This run uses the IHP SG13G2 PDK with a modified .lib file. The gates' delay, capacitance and power values were changed, so the results differ from those of the original IHP SG13G2. The other PDK files (.lef, .gds, wire RC) are unchanged.

`config.mk`:
```
export PLATFORM = ihp-sg13g2
export DESIGN_NAME = btn_step_repeater
export DESIGN_NICKNAME = d
export VERILOG_FILES = /design/src/rtl/btn_step_repeater.sv
export SDC_FILE = /design/constraint.sdc
export NUM_CORES = 1
export LEC_CHECK = 0
export BUFFER_PORTS_ARGS = -buffer_cell sg13g2_buf_4
export CAP_MARGIN = 20
export CORE_ASPECT_RATIO = 0.9
export CORE_UTILIZATION = 40
export DETAILED_ROUTE_END_ITERATION = 10
export LIB_FILES = /design/modified/sg13g2_stdcell_typ_1p20V_25C.lib
export PLACE_DENSITY_LB_ADDON = 0.3
export SLEW_MARGIN = 15
export SYNTH_ARGS = -nofsm -noshare
export SYNTH_HDL_FRONTEND = slang
export SYNTH_SLANG_ARGS = --single-unit
```
`constraint.sdc`:
```
create_clock -name FPGA_clk -period 1.2 [get_ports FPGA_clk]
set_input_delay 0.12 -clock FPGA_clk [delete_from_list [all_inputs] [get_ports FPGA_clk]]
set_output_delay 0.12 -clock FPGA_clk [all_outputs]
set_load 0.03 [all_outputs]
```
`src/rtl/btn_step_repeater.sv`:
```
// Turns debounced increment/decrement button levels into one-cycle step pulses,
// with optional hold-to-repeat; conflicting or stale button states never step.
module btn_step_repeater #(
  parameter int unsigned HOLD_CYCLES   = 25_000_000,
  parameter int unsigned REPEAT_CYCLES = 5_000_000
) (
  input  logic FPGA_clk,
  input  logic rst,
  input  logic incr_lvl,
  input  logic decr_lvl,
  input  logic repeat_en,
  output logic incr_step,
  output logic decr_step,
  output logic busy
);

  localparam int unsigned MAX_CYCLES = (HOLD_CYCLES > REPEAT_CYCLES) ? HOLD_CYCLES : REPEAT_CYCLES;
  localparam int unsigned CNT_W      = $clog2(MAX_CYCLES);
  localparam logic [CNT_W-1:0] HOLD_LAST   = CNT_W'(HOLD_CYCLES - 1);
  localparam logic [CNT_W-1:0] REPEAT_LAST = CNT_W'(REPEAT_CYCLES - 1);

  typedef enum logic [1:0] {
    ST_RELEASE = 2'd0,
    ST_IDLE    = 2'd1,
    ST_HOLD    = 2'd2,
    ST_REPEAT  = 2'd3
  } state_e;

  state_e           state_q;
  logic [CNT_W-1:0] timer_q;
  logic             dir_q;
  logic             incr_step_q;
  logic             decr_step_q;
  logic             busy_q;

  logic             own_c;
  logic             other_c;
  logic [CNT_W-1:0] last_c;

  // dir_q = 0 tracks the increment button, 1 tracks the decrement button
  assign own_c   = dir_q ? decr_lvl : incr_lvl;
  assign other_c = dir_q ? incr_lvl : decr_lvl;
  assign last_c  = (state_q == ST_HOLD) ? HOLD_LAST : REPEAT_LAST;

  always_ff @(posedge FPGA_clk or negedge rst) begin
    if (!rst) begin
      state_q     <= ST_RELEASE;
      timer_q     <= '0;
      dir_q       <= 1'b0;
      incr_step_q <= 1'b0;
      decr_step_q <= 1'b0;
      busy_q      <= 1'b1;
    end else begin
      incr_step_q <= 1'b0;
      decr_step_q <= 1'b0;
      case (state_q)
        ST_RELEASE: begin
          if (!incr_lvl && !decr_lvl) begin
            state_q <= ST_IDLE;
            busy_q  <= 1'b0;
          end
        end
        ST_IDLE: begin
          if (incr_lvl && !decr_lvl) begin
            incr_step_q <= 1'b1;
            dir_q       <= 1'b0;
            timer_q     <= '0;
            state_q     <= ST_HOLD;
            busy_q      <= 1'b1;
          end else if (decr_lvl && !incr_lvl) begin
            decr_step_q <= 1'b1;
            dir_q       <= 1'b1;
            timer_q     <= '0;
            state_q     <= ST_HOLD;
            busy_q      <= 1'b1;
          end else if (incr_lvl && decr_lvl) begin
            state_q <= ST_RELEASE;
            busy_q  <= 1'b1;
          end
        end
        ST_HOLD, ST_REPEAT: begin
          // Conflict beats release, release beats any timing activity
          if (other_c) begin
            state_q <= ST_RELEASE;
            busy_q  <= 1'b1;
          end else if (!own_c) begin
            state_q <= ST_IDLE;
            busy_q  <= 1'b0;
          end else if (!repeat_en) begin
            timer_q <= '0;
          end else if (timer_q == last_c) begin
            incr_step_q <= ~dir_q;
            decr_step_q <= dir_q;
            timer_q     <= '0;
            state_q     <= ST_REPEAT;
          end else begin
            timer_q <= timer_q + CNT_W'(1);
          end
        end
        default: begin
          state_q <= ST_RELEASE;
          busy_q  <= 1'b1;
        end
      endcase
    end
  end

  assign incr_step = incr_step_q;
  assign decr_step = decr_step_q;
  assign busy      = busy_q;

endmodule

```
`ihp-sg13g2_excerpts/config.mk`:
```
# From ihp-sg13g2/config.mk (excerpt)
# A value set with ?= is a default, which the design's own settings replace.
export DONT_USE_CELLS += \
sg13g2_lgcp_1 \
sg13g2_sighold \
sg13g2_slgcp_1 \
sg13g2_dfrbp_2
export IO_PLACER_V ?= Metal2
export IO_PLACER_H ?= Metal3
export MIN_ROUTING_LAYER    ?= Metal2
export MAX_ROUTING_LAYER    ?= Metal5
```
`ihp-sg13g2_excerpts/tech.lef`:
```
# From ihp-sg13g2/lef/sg13g2_tech.lef (excerpt)
LAYER Metal2
  TYPE ROUTING ;
  DIRECTION VERTICAL ;
  PITCH 0.48 ;
  WIDTH 0.20 ;
END Metal2
LAYER Metal3
  TYPE ROUTING ;
  DIRECTION HORIZONTAL ;
  PITCH 0.42 ;
  WIDTH 0.20 ;
END Metal3
LAYER Metal4
  TYPE ROUTING ;
  DIRECTION VERTICAL ;
  PITCH 0.48 ;
  WIDTH 0.20 ;
END Metal4
LAYER Metal5
  TYPE ROUTING ;
  DIRECTION HORIZONTAL ;
  PITCH 0.42 ;
  WIDTH 0.20 ;
END Metal5
# From ihp-sg13g2/lef/sg13g2_stdcell.lef (excerpt)
SITE CoreSite
  CLASS CORE ;
  SIZE 0.48 BY 3.78 ;
END CoreSite
```
`ihp-sg13g2_excerpts/setRC.tcl`:
```
# From ihp-sg13g2/setRC.tcl (excerpt)
# kohm/um and pF/um, for estimates until the routed wires are extracted.
set_layer_rc -layer Metal2 -resistance 2.53519E-03 -capacitance 1.69121E-04
set_layer_rc -layer Metal3 -resistance 1.54329E-03 -capacitance 1.82832E-04
set_layer_rc -layer Metal4 -resistance 6.31424E-04 -capacitance 1.66454E-04
set_layer_rc -layer Metal5 -resistance 6.84051E-04 -capacitance 8.57431E-05
set_wire_rc -signal -resistance 2.07259E-03 -capacitance 1.73072E-04
set_wire_rc -clock -resistance 2.48603E-03 -capacitance 1.44812E-04
```
`ihp-sg13g2_excerpts/modified/cells.lib`:
```
/* Modified .lib (not the original IHP SG13G2 values) */
/* Excerpt of the modified library that the flow read. Cells: for some kinds of gate, the type with
   the most instances after synthesis. It also covers part of the worst setup path after synthesis.
   Delay tables are given for some arcs of that path, cut to the rows and columns near its slews and
   loads. Of an arc's conditions, only those that set its delay on the path are kept. Further tables
   are examples, with their first few index points only. Everything else is left out. */
/* /design/modified/sg13g2_stdcell_typ_1p20V_25C.lib (modified) */
library (sg13g2_stdcell_typ_1p20V_25C) {
  delay_model : table_lookup;
  capacitive_load_unit (1,pf);
  leakage_power_unit : "1pW";
  time_unit : "1ns";
  voltage_unit : "1V";
  nom_voltage : 1.2;
  power_lut_template (POWER_7x7ds1) {
    variable_1 : input_transition_time;
    variable_2 : total_output_net_capacitance;
  }
  lu_table_template (TIMING_DELAY_7x7ds1) {
    variable_1 : input_net_transition;
    variable_2 : total_output_net_capacitance;
  }
  power_lut_template (passive_POWER_7x1ds1) {
    variable_1 : input_transition_time;
  }
  cell (sg13g2_a21oi_1) {
    area : 9.072;
    cell_leakage_power : 107.608;
    pin (Y) {
      direction : "output";
      function : "!((A1*A2)+B1)";
    }
    pin (A1) {
      direction : "input";
      capacitance : 0.00334545;
    }
    pin (A2) {
      direction : "input";
      capacitance : 0.00338493;
    }
    pin (B1) {
      direction : "input";
      capacitance : 0.0031949;
    }
  }
  cell (sg13g2_a22oi_1) {
    area : 10.8486;
    pin (Y) {
      direction : "output";
      function : "!((A1*A2)+(B1*B2))";
      timing () {
        related_pin : "B2";
        timing_sense : negative_unate;
        timing_type : combinational;
        when : "(A1 * !A2)";
        cell_rise (TIMING_DELAY_7x7ds1) {
          index_1 ("0.0186, 0.0966, 0.174");
          index_2 ("0.001, 0.0234");
          values ( \
            "0.0263935, 0.0978977", \
            "0.0414279, 0.116993", \
            "0.0509761, 0.135199" \
          );
        }
      }
    }
    pin (A1) {
      direction : "input";
      capacitance : 0.00344501;
    }
    pin (A2) {
      direction : "input";
      capacitance : 0.00343622;
    }
    pin (B1) {
      direction : "input";
      capacitance : 0.00337204;
    }
    pin (B2) {
      direction : "input";
      capacitance : 0.00334708;
    }
  }
  cell (sg13g2_and2_1) {
    area : 9.072;
    cell_leakage_power : 104.584;
    pin (X) {
      direction : "output";
      function : "(A*B)";
      timing () {
        related_pin : "A";
        timing_sense : positive_unate;
        timing_type : combinational;
        cell_rise (TIMING_DELAY_7x7ds1) {
          index_1 ("0.0186, 0.0966");
          index_2 ("0.001, 0.0234, 0.039");
          values ( \
            "0.053038, 0.108066, 0.143028", \
            "0.0787898, 0.134596, 0.169498" \
          );
        }
      }
    }
    pin (A) {
      direction : "input";
      capacitance : 0.00261884;
    }
    pin (B) {
      direction : "input";
      capacitance : 0.0026122;
    }
  }
  cell (sg13g2_buf_2) {
    area : 9.072;
    cell_leakage_power : 237.824;
    pin (X) {
      direction : "output";
      function : "A";
    }
    pin (A) {
      direction : "input";
      capacitance : 0.00324788;
    }
  }
  cell (sg13g2_buf_4) {
    area : 14.5152;
    pin (X) {
      direction : "output";
      function : "A";
      timing () {
        related_pin : "A";
        timing_sense : positive_unate;
        timing_type : combinational;
        cell_fall (TIMING_DELAY_7x7ds1) {
          index_1 ("0.0186, 0.0966, 0.174");
          index_2 ("0.001, 0.0936");
          values ( \
            "0.0549512, 0.111448", \
            "0.0878637, 0.145248", \
            "0.109582, 0.168802" \
          );
        }
      }
    }
    pin (A) {
      direction : "input";
      capacitance : 0.00459067;
    }
  }
  cell (sg13g2_dfrbpq_1) {
    area : 48.9888;
    cell_leakage_power : 597.304;
    pin (Q) {
      direction : "output";
      function : "IQ";
      timing () {
        related_pin : "CLK";
        timing_sense : non_unate;
        timing_type : rising_edge;
        cell_rise (TIMING_DELAY_7x7ds1) {
          index_1 ("0.0186, 0.0966, 0.174");
          index_2 ("0.0234, 0.039");
          values ( \
            "0.152874, 0.182762", \
            "0.179194, 0.209162", \
            "0.196822, 0.226783" \
          );
        }
      }
    }
    pin (CLK) {
      direction : "input";
      capacitance : 0.00382216;
      internal_power () {
        rise_power (passive_POWER_7x1ds1) {
          index_1 ("0.0186, 0.0966, 0.174");
          values ( \
            "0.00762229, 0.00735574, 0.00737396" \
          );
        }
      }
    }
    pin (D) {
      direction : "input";
      capacitance : 0.00195908;
    }
    pin (RESET_B) {
      direction : "input";
      capacitance : 0.00701959;
    }
    ff (IQ,IQN) {
      clear : "RESET_B'";
      clocked_on : "CLK";
      next_state : "D";
    }
  }
  cell (sg13g2_inv_1) {
    area : 5.4432;
    cell_leakage_power : 67.4134;
    pin (Y) {
      direction : "output";
      function : "!(A)";
      timing () {
        related_pin : "A";
        timing_sense : negative_unate;
        timing_type : combinational;
        cell_rise (TIMING_DELAY_7x7ds1) {
          index_1 ("0.0186, 0.0966, 0.174");
          index_2 ("0.001, 0.0234");
          values ( \
            "0.0172743, 0.0713134", \
            "0.0334601, 0.106998", \
            "0.0415458, 0.135265" \
          );
        }
      }
    }
    pin (A) {
      direction : "input";
      capacitance : 0.00332624;
    }
  }
  cell (sg13g2_mux2_1) {
    area : 18.144;
    cell_leakage_power : 295.607;
    pin (X) {
      direction : "output";
      function : "(!S*A0)+(S*A1)";
      timing () {
        related_pin : "A0";
        timing_sense : positive_unate;
        timing_type : combinational;
        cell_rise (TIMING_DELAY_7x7ds1) {
          index_1 ("0.0186, 0.0966");
          index_2 ("0.001, 0.0234, 0.039");
          values ( \
            "0.0544337, 0.103091, 0.133675", \
            "0.0789026, 0.127789, 0.15844" \
          );
        }
      }
    }
    pin (A0) {
      direction : "input";
      capacitance : 0.00308641;
    }
    pin (A1) {
      direction : "input";
      capacitance : 0.00320192;
    }
    pin (S) {
      direction : "input";
      capacitance : 0.00560584;
    }
  }
  cell (sg13g2_nand2_1) {
    area : 7.2576;
    cell_leakage_power : 64.9965;
    pin (Y) {
      direction : "output";
      function : "!(A*B)";
    }
    pin (A) {
      direction : "input";
      capacitance : 0.00430004;
    }
    pin (B) {
      direction : "input";
      capacitance : 0.0044374;
    }
  }
  cell (sg13g2_nand4_1) {
    area : 10.8864;
    pin (Y) {
      direction : "output";
      function : "!(A*B*C*D)";
      timing () {
        related_pin : "A";
        timing_sense : negative_unate;
        timing_type : combinational;
        cell_fall (TIMING_DELAY_7x7ds1) {
          index_1 ("0.0186, 0.0966, 0.174");
          index_2 ("0.001, 0.0234");
          values ( \
            "0.0565708, 0.233848", \
            "0.082451, 0.266806", \
            "0.100686, 0.299718" \
          );
        }
      }
    }
    pin (A) {
      direction : "input";
      capacitance : 0.00427783;
    }
    pin (B) {
      direction : "input";
      capacitance : 0.00448541;
    }
    pin (C) {
      direction : "input";
      capacitance : 0.00451331;
    }
    pin (D) {
      direction : "input";
      capacitance : 0.00446902;
    }
  }
  cell (sg13g2_nor2_1) {
    area : 7.2576;
    cell_leakage_power : 67.168;
    pin (Y) {
      direction : "output";
      function : "!(A+B)";
    }
    pin (A) {
      direction : "input";
      capacitance : 0.00322312;
    }
    pin (B) {
      direction : "input";
      capacitance : 0.0030942;
    }
  }
  cell (sg13g2_nor4_1) {
    area : 10.8864;
    pin (Y) {
      direction : "output";
      function : "!(A+B+C+D)";
      timing () {
        related_pin : "B";
        timing_sense : negative_unate;
        timing_type : combinational;
        cell_rise (TIMING_DELAY_7x7ds1) {
          index_1 ("0.174, 0.3294, 0.6408");
          index_2 ("0.001, 0.0234");
          values ( \
            "0.11154, 0.310331", \
            "0.128798, 0.339601", \
            "0.150387, 0.391817" \
          );
        }
      }
    }
    pin (A) {
      direction : "input";
      capacitance : 0.00316595;
    }
    pin (B) {
      direction : "input";
      capacitance : 0.00318318;
    }
    pin (C) {
      direction : "input";
      capacitance : 0.00315067;
    }
    pin (D) {
      direction : "input";
      capacitance : 0.00300255;
    }
  }
  cell (sg13g2_o21ai_1) {
    area : 9.072;
    cell_leakage_power : 115.242;
    pin (Y) {
      direction : "output";
      function : "!((A1+A2)*B1)";
      timing () {
        related_pin : "B1";
        timing_sense : negative_unate;
        timing_type : combinational;
        when : "(!A1 * A2)";
        cell_fall (TIMING_DELAY_7x7ds1) {
          index_1 ("0.0186, 0.0966");
          index_2 ("0.001, 0.0234, 0.039");
          values ( \
            "0.0198461, 0.0815237, 0.123295", \
            "0.0333572, 0.107188, 0.149588" \
          );
        }
      }
      internal_power () {
        related_pin : "B1";
        rise_power (POWER_7x7ds1) {
          index_1 ("0.0186, 0.0966, 0.174");
          index_2 ("0.001, 0.0234, 0.039");
          values ( \
            "0.000932116, 0.00121478, 0.00121058", \
            "0.000847703, 0.00108487, 0.00110632", \
            "0.000929313, 0.00100525, 0.0010803" \
          );
        }
      }
    }
    pin (A1) {
      direction : "input";
      capacitance : 0.00333783;
    }
    pin (A2) {
      direction : "input";
      capacitance : 0.00330719;
    }
    pin (B1) {
      direction : "input";
      capacitance : 0.00317753;
    }
  }
  cell (sg13g2_or3_1) {
    area : 12.7008;
    cell_leakage_power : 117.046;
    pin (X) {
      direction : "output";
      function : "(A+B+C)";
      timing () {
        related_pin : "C";
        timing_sense : positive_unate;
        timing_type : combinational;
        cell_fall (TIMING_DELAY_7x7ds1) {
          index_1 ("0.0186, 0.0966, 0.174");
          index_2 ("0.001, 0.0234, 0.039");
          values ( \
            "0.078848, 0.131152, 0.158038", \
            "0.0989135, 0.151673, 0.178347", \
            "0.115056, 0.16873, 0.195734" \
          );
        }
      }
      internal_power () {
        related_pin : "C";
        rise_power (POWER_7x7ds1) {
          index_1 ("0.0186, 0.0966");
          index_2 ("0.001, 0.0234, 0.039");
          values ( \
            "0.00539366, 0.00582527, 0.00581325", \
            "0.00512901, 0.00545064, 0.00554725" \
          );
        }
      }
    }
    pin (A) {
      direction : "input";
      capacitance : 0.00347627;
    }
    pin (B) {
      direction : "input";
      capacitance : 0.00338702;
    }
    pin (C) {
      direction : "input";
      capacitance : 0.00322013;
    }
  }
  cell (sg13g2_xnor2_1) {
    area : 14.5152;
    cell_leakage_power : 257.092;
    pin (Y) {
      direction : "output";
      function : "!(A^B)";
      timing () {
        related_pin : "A";
        timing_sense : non_unate;
        timing_type : combinational;
        cell_rise (TIMING_DELAY_7x7ds1) {
          index_1 ("0.0186, 0.0966, 0.174");
          index_2 ("0.001, 0.0234");
          values ( \
            "0.0538521, 0.184551", \
            "0.0811184, 0.216397", \
            "0.0980567, 0.243903" \
          );
        }
      }
    }
    pin (A) {
      direction : "input";
      capacitance : 0.00640884;
    }
    pin (B) {
      direction : "input";
      capacitance : 0.00580067;
    }
  }
}
```
# results with the modified .lib
# --- Word level (Yosys, flattened, before mapping) ---
# Cells that the tools add are included.
op_classes:
  n_reduce_logical: 14
  n_bitwise: 1
  n_addsub: 1
  mux: 41
  n_eq_ne: 12
ops:
  columns: ["op", "n"]
  rows:
  - ["25-bit 2-to-1 mux", 7]
  - ["25-bit one-hot mux with 2 select lines", 1]
  - ["25-bit by 1-bit adder with 25-bit output (second input constant)", 1]
  - ["25-bit equality test", 1]
  - ["1-bit 2-to-1 mux", 21]
  - ["2-bit 2-to-1 mux", 8]
  - ["4-bit != test (second input constant)", 3]
  - ["4-bit AND reduction", 2]
  - ["2-bit != test (second input constant)", 3]
  - ["3-bit != test (second input constant)", 2]
  - ["2-bit one-hot mux with 3 select lines", 1]
  - ["2-bit equality test (second input constant)", 2]
  - ["1-bit logical AND", 4]
  - ["1-bit one-hot mux with 2 select lines", 2]
  - ["2-bit nonzero test", 2]
  - ["1-bit one-hot mux with 3 select lines", 1]
  - ["3-bit AND reduction", 1]
  - ["2-bit by 1-bit equality test with 1-bit output (second input constant)", 1]
  - ["1-bit logical NOT", 2]
  - ["2-bit logical NOT", 1]
  - ["2-bit AND reduction", 1]
  - ["2-bit OR reduction", 1]
  - ["1-bit NOT", 1]
word_totals:
  register_bits: 31
  out_inout_bits: 3

# --- Logic depth before layout (Yosys ltp) ---
depth:
  word_depth: 8
  ltp_mapped: 7
  ltp_nobuf: 6

# --- Worst setup path before layout ---
# No wires, ideal clock.
synth_path:
  kind: "register to register"
  start: "register timer_q[0]"
  end: "register timer_q[14]"
  arrival_ns: 0.794
  path_stages_with_launch: 8
  synth_period_minus_slack_ns: 0.876
  path_buffers: 2
  slack_ns: 0.324
  cell_sequence: "dfrbpq_1 -> nand4_1 -> nor4_1 -> o21ai_1 -> buf_4 -> buf_8 -> or3_1 -> a22oi_1"
synth_between:
  elab_chain_len: 6
synth_lines:
  columns: ["item", "line_no", "text"]
  rows:
  - ["start, declared", "30", "logic [CNT_W-1:0] timer_q;"]
  - ["start signal, assigned", "97", "timer_q <= timer_q + CNT_W'(1);"]
  - ["25-bit by 1-bit adder with 25-bit output / 25-bit equality test (equally long branches)", "97, 91", null]
  - ["25-bit 2-to-1 mux (*)", "91", "end else if (timer_q == last_c) begin"]
  - ["25-bit 2-to-1 mux (*)", "89", "end else if (!repeat_en) begin"]
  - ["25-bit 2-to-1 mux (*)", "86", "end else if (!own_c) begin"]
  - ["25-bit 2-to-1 mux (*)", "83", "if (other_c) begin"]
  - ["25-bit one-hot mux with 2 select lines (*)", "56", "case (state_q)"]
# Every way passes the cells marked *; elsewhere a longest branch is shown, timed or not. The select of a mux whose other input is x is not followed.
# A chain may end at the register's enable or synchronous reset.

# --- Worst setup path after layout ---
layout_path:
  start: "register state_q[1]"
  end: "register timer_q[24]"
layout_between:
  elab_chain_len: 8
layout_lines:
  columns: ["item", "line_no", "text"]
  rows:
  - ["start, declared", "29", "state_e state_q;"]
  - ["start signal, assigned", "47", "state_q <= ST_RELEASE;"]
  - ["start signal, assigned", "59", "state_q <= ST_IDLE;"]
  - ["start signal, assigned", "68", "state_q <= ST_HOLD;"]
  - ["2-bit equality test", "43, 56", null]
  - ["25-bit 2-to-1 mux", "43", "assign last_c = (state_q == ST_HOLD) ? HOLD_LAST : REPEAT_LAST;"]
  - ["25-bit equality test", "91", null]
  - ["25-bit 2-to-1 mux", "91", null]
  - ["25-bit 2-to-1 mux", "89", null]
  - ["25-bit 2-to-1 mux", "86", null]
  - ["25-bit 2-to-1 mux", "83", null]
  - ["25-bit one-hot mux with 2 select lines", "56", null]
# Parallel ways exist; a longest one is shown, timed or not. The select of a mux whose other input is x is not followed.

# --- Use of the excerpt's cells after synthesis ---
synth_cell_usage:
  columns: ["cell_type", "n", "total_area_um2"]
  rows:
  - ["o21ai_1", 33, 299.4]
  - ["dfrbpq_1", 31, 1518.7]
  - ["or3_1", 15, 190.5]
  - ["a21oi_1", 14, 127.0]
  - ["nor2_1", 13, 94.3]
  - ["a22oi_1", 12, 130.2]
  - ["nand2_1", 12, 87.1]
  - ["nand4_1", 11, 119.8]
  - ["and2_1", 8, 72.6]
  - ["inv_1", 8, 43.5]
  - ["nor4_1", 5, 54.4]
  - ["buf_2", 3, 27.2]
  - ["xnor2_1", 2, 29.0]
  - ["mux2_1", 1, 18.1]
  - ["buf_4", 1, 14.5]
  - ["types not in the excerpt (16)", 40, 451.8]
  - ["all cells", 209, 3278.2]

# --- Cell delays on the worst setup path before layout ---
# No wires, ideal clock.
synth_path_start:
  kind: "register to register"
  launch_clk_at_ns: 0.0000
synth_arcs:
  columns: ["cell_type", "pins", "edges", "input_transition_ns", "load_pF", "cell_delay_ns", "t_out_ns"]
  rows:
  - ["dfrbpq_1", "CLK -> Q", "rise -> rise", 0.0000, 0.0308, 0.1607, 0.1607]
  - ["nand4_1", "A -> Y", "rise -> fall", 0.0916, 0.0129, 0.1786, 0.3393]
  - ["nor4_1", "B -> Y", "fall -> rise", 0.1784, 0.0033, 0.1322, 0.4715]
  - ["o21ai_1", "B1 -> Y", "rise -> fall", 0.0959, 0.0044, 0.0444, 0.5159]
  - ["buf_4", "A -> X", "fall -> fall", 0.0335, 0.0427, 0.0867, 0.6026]
  - ["buf_8", "A -> X", "fall -> fall", 0.0414, 0.0321, 0.0747, 0.6773]
  - ["or3_1", "C -> X", "fall -> fall", 0.0248, 0.0033, 0.0858, 0.7631]
  - ["a22oi_1", "B2 -> Y", "fall -> rise", 0.0246, 0.0020, 0.0306, 0.7937]
synth_capture:
  arrival_ns: 0.7937
  required_time_ns: 1.1176
  slack_ns: 0.3240

# results with the modified .lib
==> results.py <==
metrics = {
    "outcome": {
        "status": "completed",
    },
    "global_route": {
        "track_usage_pct": 5.28,
        "antenna_found_initial": 0,
        "first_global_vias": 1524,
        "grt_pass1_wl_mm": 9.10,
        "grt_max_degree": 9,
        "gr-total-overflow": 0,
    },
    "route": {
        "viasPerCell": 6.89,
        "antenna_left": 0,
        "drt-total-wl_mm": 5.48,
        "vias": 1598,
        "drt_iter0_drc": 70,
        "drt-wirelength-per-cell_um": 23.6,
        "first_pass_iters": 4,
        "drc": 0,
    },
    "pwr": {
        "clockPowerShare_pct": 31.5,
        "power.switching_mw": 0.412,
        "vdd_drop_max_mv": 3.99,
        "p_per_area_mw_per_mm2": 466,
        "p_seq_share_pct": 61.0,
        "cellLeakagePower_nw": 421,
        "intPower_mw": 1.23,
        "power.share.combinational_pct": 7.5,
        "switching_share_pct": 25.1,
    },
    "clocking": {
        "cts_hold_buf": 0,
        "clockRootBuffer": "buf_4",
        "clk_latency_ps": 210,
        "numCtsBuffers": 9,
        "cts_resized": 0,
        "htreeDepth": 3,
        "tritoncts": "built",
        "cts_num_sinks": 31,
        "clockBufferDepth": 2,
        "cts_setup_buffers": 0,
        "clk_pin_slew_ps": 40,
    },
    "synth": {
        "yosysWarningCount": 1,
        "synthesis.nets": 214,
        "postSynthAreaPerCell_um2": 15.7,
        "synth_ff_type": "dfrbpq_1",
        "synth_seq_area_share_pct": 46.3,
        "netlist_instances": 209,
        "synth.distinct_cells": 31,
        "synth.cell_area_mm2": 0.00328,
        "ys_ff_latch": 31,
    },
    "floorplan": {
        "initial_core_util_pct": 41.5,
        "pin_count": 8,
        "rows": 22,
        "die_area_mm2": 0.0158,
        "die_h_um": 121,
        "tap_cells": 0,
        "dieWidth_um": 130,
        "core_area_mm2": 0.00790,
    },
    "timing": {
        "hold_violations": 0,
        "min_period_ps": 1030,
        "relSlewSlack_pct": 90.2,
        "tns_ps": 0,
        "drv_fanout": 0,
        "fin_crit_sh_pct": 86.0,
        "setup_violations": 0,
        "fmax_ghz": 0.969,
        "slew_violations": 0,
        "tightestPinTransition_ps": 245,
        "skew_ps": 6.06,
        "rsz0062_at_grt": "false",
    },
    "placement": {
        "hpwlAfterDp_mm": 4.05,
        "gp_congestion": 0.458,
        "io_buffers": 7,
        "dp_cells": 222,
    },
    "final_layout": {
        "final_cells": 232,
        "drive_gt1_share_pct": 10.8,
        "syn2layout_area_growth_pct": 7.64,
        "multi_input_area_mm2": 0.00161,
        "diodes": 0,
        "regArea_mm2": 0.00152,
        "final_nets": 238,
        "fill_cells": 482,
    },
    "setup_path": {
        "required_ps": 1320,
        "crit_type": "flip-flop to flip-flop",
        "timing.rr.end": "timer_q[24]",
        "critPathArrivalTime_ps": 1150,
        "r2r_slack_ps": 170,
        "worstReg2RegStart": "state_q[1]",
        "cp_max_fo": 8,
        "rr_worst_depth": 6,
        "end_kind": "flip-flop",
        "cp-start-kind": "flip-flop",
    },
    "run": {
        "cap_violations": 0,
    },
    "min_path": {
        "worst_hold_path_type": "input pin to flip-flop",
        "min_to": "dir_q",
        "hp-start": "incr_lvl",
        "hold_path_depth": 2,
    },
}
==> logic make-up (layout without fill, tap and decap cells) <==
| kind of cell | after synthesis | after routing | share of synthesized area (%) |
|---|---|---|---|
| AND/OR/NAND/NOR | 93 | 93 | 28.2 |
| XOR/XNOR | 2 | 2 | 0.886 |
| multiplexers | 1 | 1 | 0.553 |
| buffers and inverters | 17 | 40 | 4.70 |
| AO/OA/AOI/OAI | 65 | 65 | 19.4 |
| flip-flops | 31 | 31 | 46.3 |
==> power groups by stage <==
stage / sequential, mW / combinational (mW) / clock (mW)
floorplan: 1.01 / 0.0675 / 0
global placement: 1.01 / 0.124 / 0
detailed placement: 1.01 / 0.125 / 0
CTS: 1.00 / 0.125 / 0.527
global route: 1.01 / 0.140 / 0.566
finish: 1.00 / 0.124 / 0.517
==> worst max-delay path, cell delays in order, from the launching register on <==
cell and delay [ps]:
dfrbpq_1 190, nand2b_2 160, a21oi_1 80, o21ai_1 210, buf_1 190, or3_1 90, a22oi_1 20
==> cell type report <==
| type | count | share of cell area, % |
|---|---|---|
| Clock buffer | 10 | 4.11 |
| Inverter | 9 | 1.44 |
| Multi-Input combinational cell | 161 | 45.5 |
| Sequential cell | 31 | 43.0 |
| Timing Repair Buffer | 21 | 5.91 |
==> stage by stage <==
step	total power [mW]	setup WS, ps	area, um^2	utilization (%)	hold WS [ps]
after floorplan	1.08	324	3280	-	174
after global placement	1.14	192	3380	42.8	200
after detailed placement	1.14	196	3380	42.8	200
after CTS	1.66	185	3530	44.7	55.9
after global routing	1.71	69.6	3530	44.7	48.7
final	1.64	168	3530	44.7	65.0
==> layer usage <==
metal / track usage, % / wire length [um] / vias to the layer above
Metal5: 0 / 0 / -
Metal4: 0 / 96 / 0
Metal3: 8.14 / 2530 / 28
Metal2: 13.9 / 2850 / 729
Metal1: - / - / 841
==> cell usage after synthesis, types with 4 or more instances <==
cell type | number | share of area (%)
a21o_1 | 5 | 1.9
nor3_1 | 4 | 1.1
nand3_1 | 8 | 2.2
nor2_1 | 13 | 2.9
dfrbpq_1 | 31 | 46
nor4_1 | 5 | 1.7
nand2_1 | 12 | 2.7
nand2b_1 | 4 | 1.1
or3_1 | 15 | 5.8
and2_1 | 8 | 2.2
o21ai_1 | 33 | 9.1
a21oi_1 | 14 | 3.9
inv_1 | 8 | 1.3
a22oi_1 | 12 | 4.0
nand4_1 | 11 | 3.7
==> cell usage in the layout, fill, tap and decap left out, types with 3 or more instances in the layout <==
cell	n
and4_1	3
dfrbpq_1	31
a22oi_1	12
and2_1	8
inv_1	8
nand4_1	11
nand2b_1	4
nor2_1	13
buf_2	3
nand2_1	12
o21ai_1	33
nor4_1	5
nor3_1	4
or2_1	3
nand3_1	8
buf_4	17
buf_1	11
a21o_1	5
a21oi_1	14
or3_1	15
==> sequential cells by signal, summed over array words and instances (netlist names) <==
name	cells
state_q	2
timer_q	25
busy	1
dir_q	1
incr_step	1
decr_step	1
==> worst max-delay path by stage <==
stage	slack, ps	cells after the start	start	to
after floorplan	320	7	timer_q[0]	timer_q[14]
after global placement	190	7	state_q[1]	timer_q[22]
after detailed placement	200	6	state_q[1]	timer_q[24]
after CTS	190	6	state_q[1]	timer_q[24]
after global routing	70	6	timer_q[0]	timer_q[24]
final	170	6	state_q[1]	timer_q[24]
No activity file was read; power rests on OpenSTA's default activity.
